--- src/rtl/gf163_inverter.sv ---
// Multiplicative inverse over GF(2^163) by the binary extended Euclidean algorithm,
// one iteration per clock.
module gf163_inverter #(
    parameter int unsigned M = 163,
    parameter logic [M:0]  F = 164'h8_0000_0000_0000_0000_0000_0000_0000_0000_0000_00C9
) (
    input  logic         clk,
    input  logic         rst,
    input  logic         start,
    input  logic [M-1:0] a,
    output logic         busy,
    output logic         done,
    output logic         err,
    output logic [M-1:0] z
);

    typedef enum logic [1:0] {
        IDLE = 2'd0,
        RUN  = 2'd1,
        FIN  = 2'd2
    } state_t;

    localparam logic [M-1:0] ONE   = M'(1);
    localparam logic [M:0]   ONE_V = (M + 1)'(1);

    state_t       state;
    logic [M-1:0] u;
    logic [M:0]   v;
    logic [M-1:0] g1;
    logic [M-1:0] g2;

    // Divide by x modulo f: add f first when g is odd so the shift is exact.
    function automatic logic [M-1:0] half_mod(input logic [M-1:0] g);
        logic [M:0] t;
        t = g[0] ? ({1'b0, g} ^ F) : {1'b0, g};
        return t[M:1];
    endfunction

    always_ff @(posedge clk) begin
        if (rst) begin
            state <= IDLE;
            busy  <= 1'b0;
            done  <= 1'b0;
            err   <= 1'b0;
            z     <= '0;
            u     <= '0;
            v     <= '0;
            g1    <= '0;
            g2    <= '0;
        end else begin
            done <= 1'b0;
            case (state)
                IDLE: begin
                    if (start) begin
                        busy <= 1'b1;
                        if (a == '0) begin
                            // Zero has no inverse: report straight away.
                            state <= FIN;
                            done  <= 1'b1;
                            err   <= 1'b1;
                            z     <= '0;
                        end else begin
                            state <= RUN;
                            u     <= a;
                            v     <= F;
                            g1    <= ONE;
                            g2    <= '0;
                        end
                    end
                end
                RUN: begin
                    if (u == ONE) begin
                        z     <= g1;
                        err   <= 1'b0;
                        done  <= 1'b1;
                        state <= FIN;
                    end else if (v == ONE_V) begin
                        z     <= g2;
                        err   <= 1'b0;
                        done  <= 1'b1;
                        state <= FIN;
                    end else if (!u[0]) begin
                        u  <= u >> 1;
                        g1 <= half_mod(g1);
                    end else if (!v[0]) begin
                        v  <= v >> 1;
                        g2 <= half_mod(g2);
                    end else if ({1'b0, u} > v) begin
                        // v < u < 2^M here, so v's top bit is already clear.
                        u  <= u ^ v[M-1:0];
                        g1 <= g1 ^ g2;
                    end else begin
                        v  <= v ^ {1'b0, u};
                        g2 <= g2 ^ g1;
                    end
                end
                FIN: begin
                    busy  <= 1'b0;
                    state <= IDLE;
                end
                default: begin
                    busy  <= 1'b0;
                    state <= IDLE;
                end
            endcase
        end
    end

endmodule

--- config.mk ---
export PLATFORM = ihp-sg13g2
export DESIGN_NAME = gf163_inverter
export DESIGN_NICKNAME = d
export VERILOG_FILES = /design/src/rtl/gf163_inverter.sv
export SDC_FILE = /design/constraint.sdc
export NUM_CORES = 2
export LEC_CHECK = 0
export BUFFER_PORTS_ARGS = -buffer_cell sg13g2_buf_4
export CAP_MARGIN = 20
export CELL_PAD_IN_SITES_DETAIL_PLACEMENT = 1
export CELL_PAD_IN_SITES_GLOBAL_PLACEMENT = 2
export CORE_MARGIN = 24
export CORE_UTILIZATION = 36
export DETAILED_ROUTE_END_ITERATION = 8
export GPL_ROUTABILITY_DRIVEN = 1
export MAX_ROUTING_LAYER = Metal4
export PLACE_DENSITY_LB_ADDON = 0.1
export SETUP_SLACK_MARGIN = 0.5
export SLEW_MARGIN = 20
export SYNTH_ARGS = -nofsm -noshare
export SYNTH_HDL_FRONTEND = slang
export SYNTH_SLANG_ARGS = --single-unit
--- constraint.sdc ---
create_clock -name clk -period 2.03 [get_ports clk]
set_input_delay 0.3045 -clock clk [delete_from_list [all_inputs] [get_ports clk]]
set_output_delay 0.3045 -clock clk [all_outputs]
set_load 0.01 [all_outputs]
--- ihp-sg13g2_excerpts/config.mk ---
# Excerpt of ihp-sg13g2/config.mk
# The design's config.mk overrides what is set with ?=.
export DONT_USE_CELLS += \
sg13g2_lgcp_1 \
sg13g2_sighold \
sg13g2_slgcp_1 \
sg13g2_dfrbp_2
export IO_PLACER_V ?= Metal2
export IO_PLACER_H ?= Metal3
export MIN_ROUTING_LAYER    ?= Metal2
export MAX_ROUTING_LAYER    ?= Metal5
--- ihp-sg13g2_excerpts/tech.lef ---
# Excerpt of ihp-sg13g2/lef/sg13g2_tech.lef
LAYER Metal2
  TYPE ROUTING ;
  DIRECTION VERTICAL ;
  PITCH 0.48 ;
  WIDTH 0.20 ;
END Metal2
LAYER Metal3
  TYPE ROUTING ;
  DIRECTION HORIZONTAL ;
  PITCH 0.42 ;
  WIDTH 0.20 ;
END Metal3
LAYER Metal4
  TYPE ROUTING ;
  DIRECTION VERTICAL ;
  PITCH 0.48 ;
  WIDTH 0.20 ;
END Metal4
LAYER Metal5
  TYPE ROUTING ;
  DIRECTION HORIZONTAL ;
  PITCH 0.42 ;
  WIDTH 0.20 ;
END Metal5
# Excerpt of ihp-sg13g2/lef/sg13g2_stdcell.lef
SITE CoreSite
  CLASS CORE ;
  SIZE 0.48 BY 3.78 ;
END CoreSite
--- ihp-sg13g2_excerpts/setRC.tcl ---
# Excerpt of ihp-sg13g2/setRC.tcl
# kohm/um and pF/um, for estimates until the routed wires are extracted.
set_layer_rc -layer Metal2 -resistance 2.53519E-03 -capacitance 1.69121E-04
set_layer_rc -layer Metal3 -resistance 1.54329E-03 -capacitance 1.82832E-04
set_layer_rc -layer Metal4 -resistance 6.31424E-04 -capacitance 1.66454E-04
set_layer_rc -layer Metal5 -resistance 6.84051E-04 -capacitance 8.57431E-05
set_wire_rc -signal -resistance 2.07259E-03 -capacitance 1.73072E-04
set_wire_rc -clock -resistance 2.48603E-03 -capacitance 1.44812E-04
--- ihp-sg13g2_excerpts/cells.lib ---
/* Excerpt of the cell library that the flow read, with its values unchanged. Cells: for some kinds
   of gate, the type with the most instances after synthesis. Some cells of the worst setup path
   after synthesis are included. Delay tables are given for some arcs of that path. Of an arc's
   conditions, only those that set its delay on the path are kept. Further tables are examples, with
   their first few index points only. Other cells, attributes and tables are omitted. */
/* ihp-sg13g2/lib/sg13g2_stdcell_typ_1p20V_25C.lib */
library (sg13g2_stdcell_typ_1p20V_25C) {
  delay_model : table_lookup;
  capacitive_load_unit (1,pf);
  leakage_power_unit : "1pW";
  time_unit : "1ns";
  voltage_unit : "1V";
  nom_temperature : 25;
  nom_voltage : 1.2;
  operating_conditions (sg13g2_stdcell_typ_1p20V_25C) {
    process : 1;
    temperature : 25;
    voltage : 1.2;
  }
  lu_table_template (TIMING_DELAY_7x7ds1) {
    variable_1 : input_net_transition;
    variable_2 : total_output_net_capacitance;
  }
  power_lut_template (passive_POWER_7x1ds1) {
    variable_1 : input_transition_time;
  }
  cell (sg13g2_a21oi_1) {
    area : 9.072;
    cell_leakage_power : 114.477;
    pin (Y) {
      direction : "output";
      function : "!((A1*A2)+B1)";
      max_capacitance : 0.3;
    }
    pin (A1) {
      direction : "input";
      capacitance : 0.00301392;
    }
    pin (A2) {
      direction : "input";
      capacitance : 0.00304949;
    }
    pin (B1) {
      direction : "input";
      capacitance : 0.00287829;
    }
  }
  cell (sg13g2_a221oi_1) {
    area : 14.5152;
    pin (Y) {
      direction : "output";
      function : "!((A1*A2)+(B1*B2)+C1)";
      max_capacitance : 0.3;
      timing () {
        related_pin : "A1";
        timing_sense : negative_unate;
        timing_type : combinational;
        when : "(A2 * B1 * !B2 * !C1)";
        cell_rise (TIMING_DELAY_7x7ds1) {
          index_1 ("0.0186, 0.0966, 0.174, 0.3294, 0.6408, 1.263, 2.5074");
          index_2 ("0.001, 0.0234, 0.039, 0.0648, 0.108, 0.18, 0.3");
          values ( \
            "0.10679, 0.30735, 0.444921, 0.671691, 1.05128, 1.68375, 2.7378", \
            "0.135137, 0.3378, 0.475713, 0.703604, 1.08316, 1.71695, 2.77014", \
            "0.154811, 0.360753, 0.498959, 0.72667, 1.1073, 1.73988, 2.79421", \
            "0.183059, 0.401952, 0.541986, 0.770378, 1.15091, 1.784, 2.83895", \
            "0.219355, 0.471195, 0.61993, 0.854234, 1.2376, 1.87153, 2.92674", \
            "0.256057, 0.574737, 0.74316, 0.998888, 1.39894, 2.04265, 3.09675", \
            "0.29415, 0.717137, 0.92849, 1.22462, 1.67253, 2.3567, 3.43885" \
          );
        }
      }
    }
    pin (A1) {
      direction : "input";
      capacitance : 0.00296655;
    }
    pin (A2) {
      direction : "input";
      capacitance : 0.00300247;
    }
    pin (B1) {
      direction : "input";
      capacitance : 0.00292453;
    }
    pin (B2) {
      direction : "input";
      capacitance : 0.00302059;
    }
    pin (C1) {
      direction : "input";
      capacitance : 0.0028559;
    }
  }
  cell (sg13g2_buf_1) {
    area : 7.2576;
    cell_leakage_power : 110.317;
    pin (X) {
      direction : "output";
      function : "A";
      max_capacitance : 0.3;
    }
    pin (A) {
      direction : "input";
      capacitance : 0.00226339;
    }
  }
  cell (sg13g2_dfrbpq_1) {
    area : 48.9888;
    cell_leakage_power : 510.516;
    pin (Q) {
      direction : "output";
      function : "IQ";
      max_capacitance : 0.3;
    }
    pin (CLK) {
      direction : "input";
      capacitance : 0.00276968;
      internal_power () {
        rise_power (passive_POWER_7x1ds1) {
          index_1 ("0.0186, 0.0966, 0.174");
          values ( \
            "0.0110468, 0.0106605, 0.0106869" \
          );
        }
      }
    }
    pin (D) {
      direction : "input";
      capacitance : 0.00141962;
    }
    pin (RESET_B) {
      direction : "input";
      capacitance : 0.00508666;
    }
    ff (IQ,IQN) {
      clear : "RESET_B'";
      clocked_on : "CLK";
      next_state : "D";
    }
  }
  cell (sg13g2_nor2_1) {
    area : 7.2576;
    cell_leakage_power : 82.9235;
    pin (Y) {
      direction : "output";
      function : "!(A+B)";
      max_capacitance : 0.3;
    }
    pin (A) {
      direction : "input";
      capacitance : 0.00304068;
    }
    pin (B) {
      direction : "input";
      capacitance : 0.00291906;
    }
  }
  cell (sg13g2_o21ai_1) {
    area : 9.072;
    cell_leakage_power : 126.64;
    pin (Y) {
      direction : "output";
      function : "!((A1+A2)*B1)";
      max_capacitance : 0.3;
      timing () {
        related_pin : "B1";
        timing_sense : negative_unate;
        timing_type : combinational;
        when : "(!A1 * A2)";
        cell_fall (TIMING_DELAY_7x7ds1) {
          index_1 ("0.0186, 0.0966, 0.174, 0.3294, 0.6408, 1.263, 2.5074");
          index_2 ("0.001, 0.0234, 0.039, 0.0648, 0.108, 0.18, 0.3");
          values ( \
            "0.0305325, 0.125421, 0.189685, 0.295857, 0.473533, 0.769475, 1.2627", \
            "0.0513187, 0.164905, 0.230136, 0.336448, 0.514298, 0.81075, 1.30396", \
            "0.0623565, 0.198658, 0.268314, 0.376429, 0.554242, 0.850408, 1.34397", \
            "0.0764785, 0.250706, 0.332275, 0.450627, 0.633447, 0.929889, 1.42266", \
            "0.0946925, 0.325776, 0.429484, 0.57201, 0.778373, 1.08925, 1.58432", \
            "0.116567, 0.429012, 0.565673, 0.750947, 1.00547, 1.36629, 1.89842", \
            "0.139551, 0.558188, 0.747135, 0.995308, 1.33004, 1.78661, 2.42144" \
          );
        }
      }
    }
    pin (A1) {
      direction : "input";
      capacitance : 0.00337155;
    }
    pin (A2) {
      direction : "input";
      capacitance : 0.0033406;
    }
    pin (B1) {
      direction : "input";
      capacitance : 0.00320963;
    }
  }
}
### Use of the excerpt's cells after synthesis

Instances and area:

| cell | count | total area (um^2) |
|---|---|---|
| nor2_1 | 1,073 | 7,787.4 |
| dfrbpq_1 | 821 | 40,219.8 |
| buf_1 | 727 | 5,276.3 |
| o21ai_1 | 721 | 6,540.9 |
| a21oi_1 | 694 | 6,296.0 |
| a221oi_1 | 201 | 2,917.6 |
| types not in the excerpt (29) | 3,227 | 34,452.7 |
| all cells | 7,464 | 103,490.6 |

### Worst setup path after synthesis, arc by arc

Ideal clock, no wire load.

| launch | value |
|---|---|
| kind | reg2reg |
| clock arrival at the launching flip-flop | 0.0000 ns |

Arcs:

| cell | timing arc | edge in and out | input transition (ns) | fanout | output load (pF) | arc delay (ns) | output arrival (ns) |
|---|---|---|---|---|---|---|---|
| dfrbpq_1 | CLK -> Q | rise -> fall | 0.0000 | 1 | 0.0084 | 0.1635 | 0.1635 |
| buf_8 | A -> X | fall -> fall | 0.0358 | 7 | 0.0223 | 0.0788 | 0.2422 |
| xor2_1 | A -> X | fall -> fall | 0.0245 | 2 | 0.0088 | 0.1112 | 0.3534 |
| nor4_2 | A -> Y | fall -> rise | 0.0730 | 2 | 0.0062 | 0.1602 | 0.5136 |
| nand4_1 | B -> Y | rise -> fall | 0.1185 | 1 | 0.0036 | 0.1236 | 0.6373 |
| buf_4 | A -> X | fall -> fall | 0.0910 | 4 | 0.0150 | 0.1070 | 0.7443 |
| nor4_2 | A -> Y | fall -> rise | 0.0289 | 3 | 0.0088 | 0.1611 | 0.9054 |
| nand4_1 | A -> Y | rise -> fall | 0.1448 | 3 | 0.0079 | 0.1547 | 1.0601 |
| and3_1 | C -> X | fall -> fall | 0.1381 | 1 | 0.0036 | 0.1284 | 1.1885 |
| buf_4 | A -> X | fall -> fall | 0.0270 | 4 | 0.0111 | 0.0734 | 1.2619 |
| and2_1 | B -> X | fall -> fall | 0.0240 | 1 | 0.0084 | 0.0827 | 1.3446 |
| buf_8 | A -> X | fall -> fall | 0.0374 | 5 | 0.0179 | 0.0780 | 1.4226 |
| a221oi_1 | A1 -> Y | fall -> rise | 0.0230 | 1 | 0.0087 | 0.1774 | 1.6000 |
| buf_8 | A -> X | rise -> rise | 0.1778 | 7 | 0.0734 | 0.1487 | 1.7488 |
| buf_16 | A -> X | rise -> rise | 0.0551 | 7 | 0.1214 | 0.0976 | 1.8463 |
| buf_16 | A -> X | rise -> rise | 0.0450 | 10 | 0.0330 | 0.0751 | 1.9214 |
| o21ai_1 | B1 -> Y | rise -> fall | 0.0234 | 1 | 0.0028 | 0.0394 | 1.9608 |
| a21o_1 | A2 -> X | fall -> fall | 0.0418 | 1 | 0.0014 | 0.1111 | 2.0719 |

| end of the path | value |
|---|---|
| data arrival time | 2.0719 ns |
| data required time | 1.9111 ns |
| slack | -0.1608 ns |

==> summary.txt <==
Timing
  – Worst slew margin: 0.764
  – Achievable Freq: 342 MHz
  – Final setup violation count: 820
  – Hold Vio Cnt, Final: 0
  – TNS Setup: -570.67 ns
  – Max-slew violations: 0
  – RSZ-0062 raised after global routing: true
  – Crit path time final: 2.92 ns
  – Max-fanout violation count: 1
  – Setup ws final: -0.891 ns
  – Period utilization: 1.44
  – Final Skew: between 0.01 and 0.015 ns
  – Slew @ Worst Pin: slightly below 0.6 ns

Yosys
  – Top_reg_cell synth: dfrbpq_1
  – Syn_area_per_cell: between 10 and 15 sq um
  – Sequential area share after synthesis: 0.389
  – Mapped Cells: 7464
  – Yosys reg bits: 821
  – Synth Warn #: 1
  – Yosys cell types: 35
  – Mapped cell area: 103000 sq um

Global routing
  – Vias in the first global route: 60900
  – Gr usage total: 0.156
  – GRT overflow: 0
  – Global-route wire length before repair: about 460 mm
  – Largest net degree at the start of global routing: 17
  – Initial antenna violation count: 0

Placed design
  – Routability Congestion: ~0.66
  – Area after DPL: 122000 sq um
  – PortBufs: approximately 330
  – Placed cells: 9495
  – Final HPWL DP: 250 mm

Final layout
  – Share of layout cells above drive strength 1: 0.142
  – Layout Cells excl Fill: 9725
  – Design Area, Final: 135000 sq um
  – Diodes inserted: 0
  – Final design utilization: 0.471
  – Nets@finish: 9883
  – Layout area overhead: 30.0%

Detailed routing
  – Drt total wl: 310 mm
  – Wire length on Metal4: 5.45 mm
  – DRT Pass-1 Iters: 5
  – Average vias per placed instance: slightly below 6
  – DR vias: around 57000
  – DRT Metal2 WL: 156 mm
  – Drt wl/cell: ~32 um
  – Metal3 routed WL: approximately 150 mm
  – Post-route ant nets: 0
  – # DRC: 0
  – DRT iter0 DRCs: 2682

Floorplanning
  – Die area: 341000 sq um
  – Io pins: 332
  – Rows: 141
  – Core ar.: ~290000 sq um
  – Well Taps: 0
  – Die width: 584 um
  – Initial Util: 0.362
  – Die H: 584 um

Clock network
  – CTS Buf Count: 120
  – TritonCTS clock tree: done
  – H-Tree Depth: 4
  – Clock transition at path regs: 0.03 ns
  – Clk sinks: 821
  – Later-pin clock latency in the skew report: 0.38 ns
  – Clock root cell: buf_16
  – Clk buf depth: 3

Run
  – Max-cap violations: 0

Pwr
  – Power Density: between 300 and 400 nW/um^2
  – Worst vdd ir: 0.0151 V
  – Switching Fraction: 0.262
  – Pleak: ~9400 nW
  – Sequential Power Share: 0.444
  – Sw Pwr: roughly 14 mW
  – Comb pwr share: 0.278
  – Internal power: 38.8 mW
  – Clk pwr share: 0.278

Worst setup path
  – Startpoint types: input pin
  – CP max FO: 8
  – Crit Path Class: input pin to flop
  – Crit. End Element: flop
  – Worst Path Arrival: 3.16 ns
  – CP Data Required Time: between 2 and 2.5 ns

Status
  – Failing checks: max-fanout violations, negative setup slack
  – Status: finished, violations left

Hold path
  – Worst Hold Class: input pin to flop
[critical path, stage by stage]
cell and delay (ns):
buf_4 0.08, nor4_2 0.44, nand4_1 0.64, nor4_2 0.24, nand3_1 0.13, buf_4 0.11
nand2_1 0.06, buf_1 0.09, a21oi_1 0.11, nand3_1 0.09, buf_1 0.09, nand3_1 0.14
buf_8 0.15, buf_8 0.09, buf_16 0.09, buf_16 0.08, buf_16 0.07, nand4_1 0.05
nand3_1 0.09
[Yosys cell counts, drive strengths merged (162+ instances only)]
| cell | instances | area [sq um] |
|---|---|---|
| nand3 | 196 | 1780 |
| buf | 1223 | 13100 |
| xor2 | 164 | 2380 |
| nor2 | 1073 | 7790 |
| a21oi | 694 | 6300 |
| or2 | 170 | 1540 |
| a221oi | 201 | 2920 |
| nand2 | 535 | 3890 |
| xnor2 | 162 | 2350 |
| nor4 | 180 | 2100 |
| a21o | 170 | 2160 |
| dfrbpq | 821 | 40200 |
| a22oi | 170 | 1840 |
| inv | 235 | 1280 |
| o21ai | 721 | 6540 |
| nor3 | 222 | 2030 |
| nand4 | 200 | 2180 |
[flip-flops by register name, indices dropped and copies added (netlist names)]
register,flops
z,163
g1,163
v,164
busy,1
g2,163
state,2
err,1
done,1
u,163
[layer usage]
layer / global-route usage / share of wire / up-vias
Metal3: 0.199 / 0.48 / 834
Metal5: - / 0 / -
Metal1: - / - / 29500
Metal2: 0.256 / 0.50 / 26300
Metal4: 0.00155 / 0.018 / 0
[cells in the final DEF, fill, tap and decap left out, types with 96 or more instances in the layout]
master / instances
buf_1: 1429
nor2_1: 1060
tiehi: 821
dfrbpq_1: 819
o21ai_1: 721
a21oi_1: 680
nand2_1: 464
buf_4: 446
buf_2: 299
buf_16: 295
inv_1: 234
a221oi_1: 201
nand4_1: 200
nor3_1: 200
nand3_1: 196
buf_8: 194
a22oi_1: 170
or2_1: 170
a21o_1: 169
xor2_1: 164
xnor2_1: 162
nor4_1: 158
nand2b_1: 125
nor2b_1: 96
[metrics by stage]
step / setup slack, ns / hold slack, ns / power, mW
after detailed placement: -1.90 / 0.302 / 36.2
after global placement: -1.83 / 0.297 / 36.0
final: -0.891 / 0.219 / 52.6
after CTS: -0.809 / 0.0966 / 51.7
after global routing: -1.03 / 0.118 / 54.6
after floorplan: -0.140 / 0.307 / 30.7
[what timing repair did]
action,in CTS,in global routing
setup buffers,49,50
pin swaps,116,181
gates resized for setup,247,314
hold buffers,1,0
endpoints found under the hold margin,1,0
endpoints found under the setup margin,820,820
[worst paths after layout]
kind	startpoint	endpoint	slack, ns	cells past startpoint
worst min-delay path	a[141]	u[141]$_SDFFE_PP0P_	0.22	4
worst min register to register	z[121]$_SDFFE_PP0P_	z[121]$_SDFFE_PP0P_	0.30	2
worst max register to register	v[1]$_SDFFE_PP0P_	g1[45]$_SDFFE_PP0P_	-0.85	21
worst max-delay path	a[157]	g1[45]$_SDFFE_PP0P_	-0.89	19
[cells by family (layout without fill, tap and decap cells)]
logic type | Yosys count | in the layout | synth area share
buffers and inverters | 1458 | 2899 | 0.139
AND/OR/NAND/NOR | 2902 | 2902 | 0.236
flip-flops | 821 | 821 | 0.389
other | 1 | 821 | 0.0000701
XOR/XNOR | 326 | 326 | 0.0457
AO/OA/AOI/OAI | 1956 | 1956 | 0.191
[layout make-up]
type                            count  area (sq um)
Fill cell                       20200        151000
Multi-Input combinational cell   5184         49500
Clock buffer                      130          5880
Sequential cell                   821         40200
Tie cell                          821          5960
Inverter                          235          1280
Timing Repair Buffer             2534         31700
[power groups by stage]
stage	Clock (mW)	Sequential, mW	Combinational [mW]
after detailed placement	0	23.6	12.6
after CTS	14.8	23.4	13.5
after floorplan	0	23.2	7.53
after global routing	15.4	23.4	15.8
final	14.6	23.4	14.6
after global placement	0	23.5	12.4
Note: power is estimated with default switching activity, not from simulation.
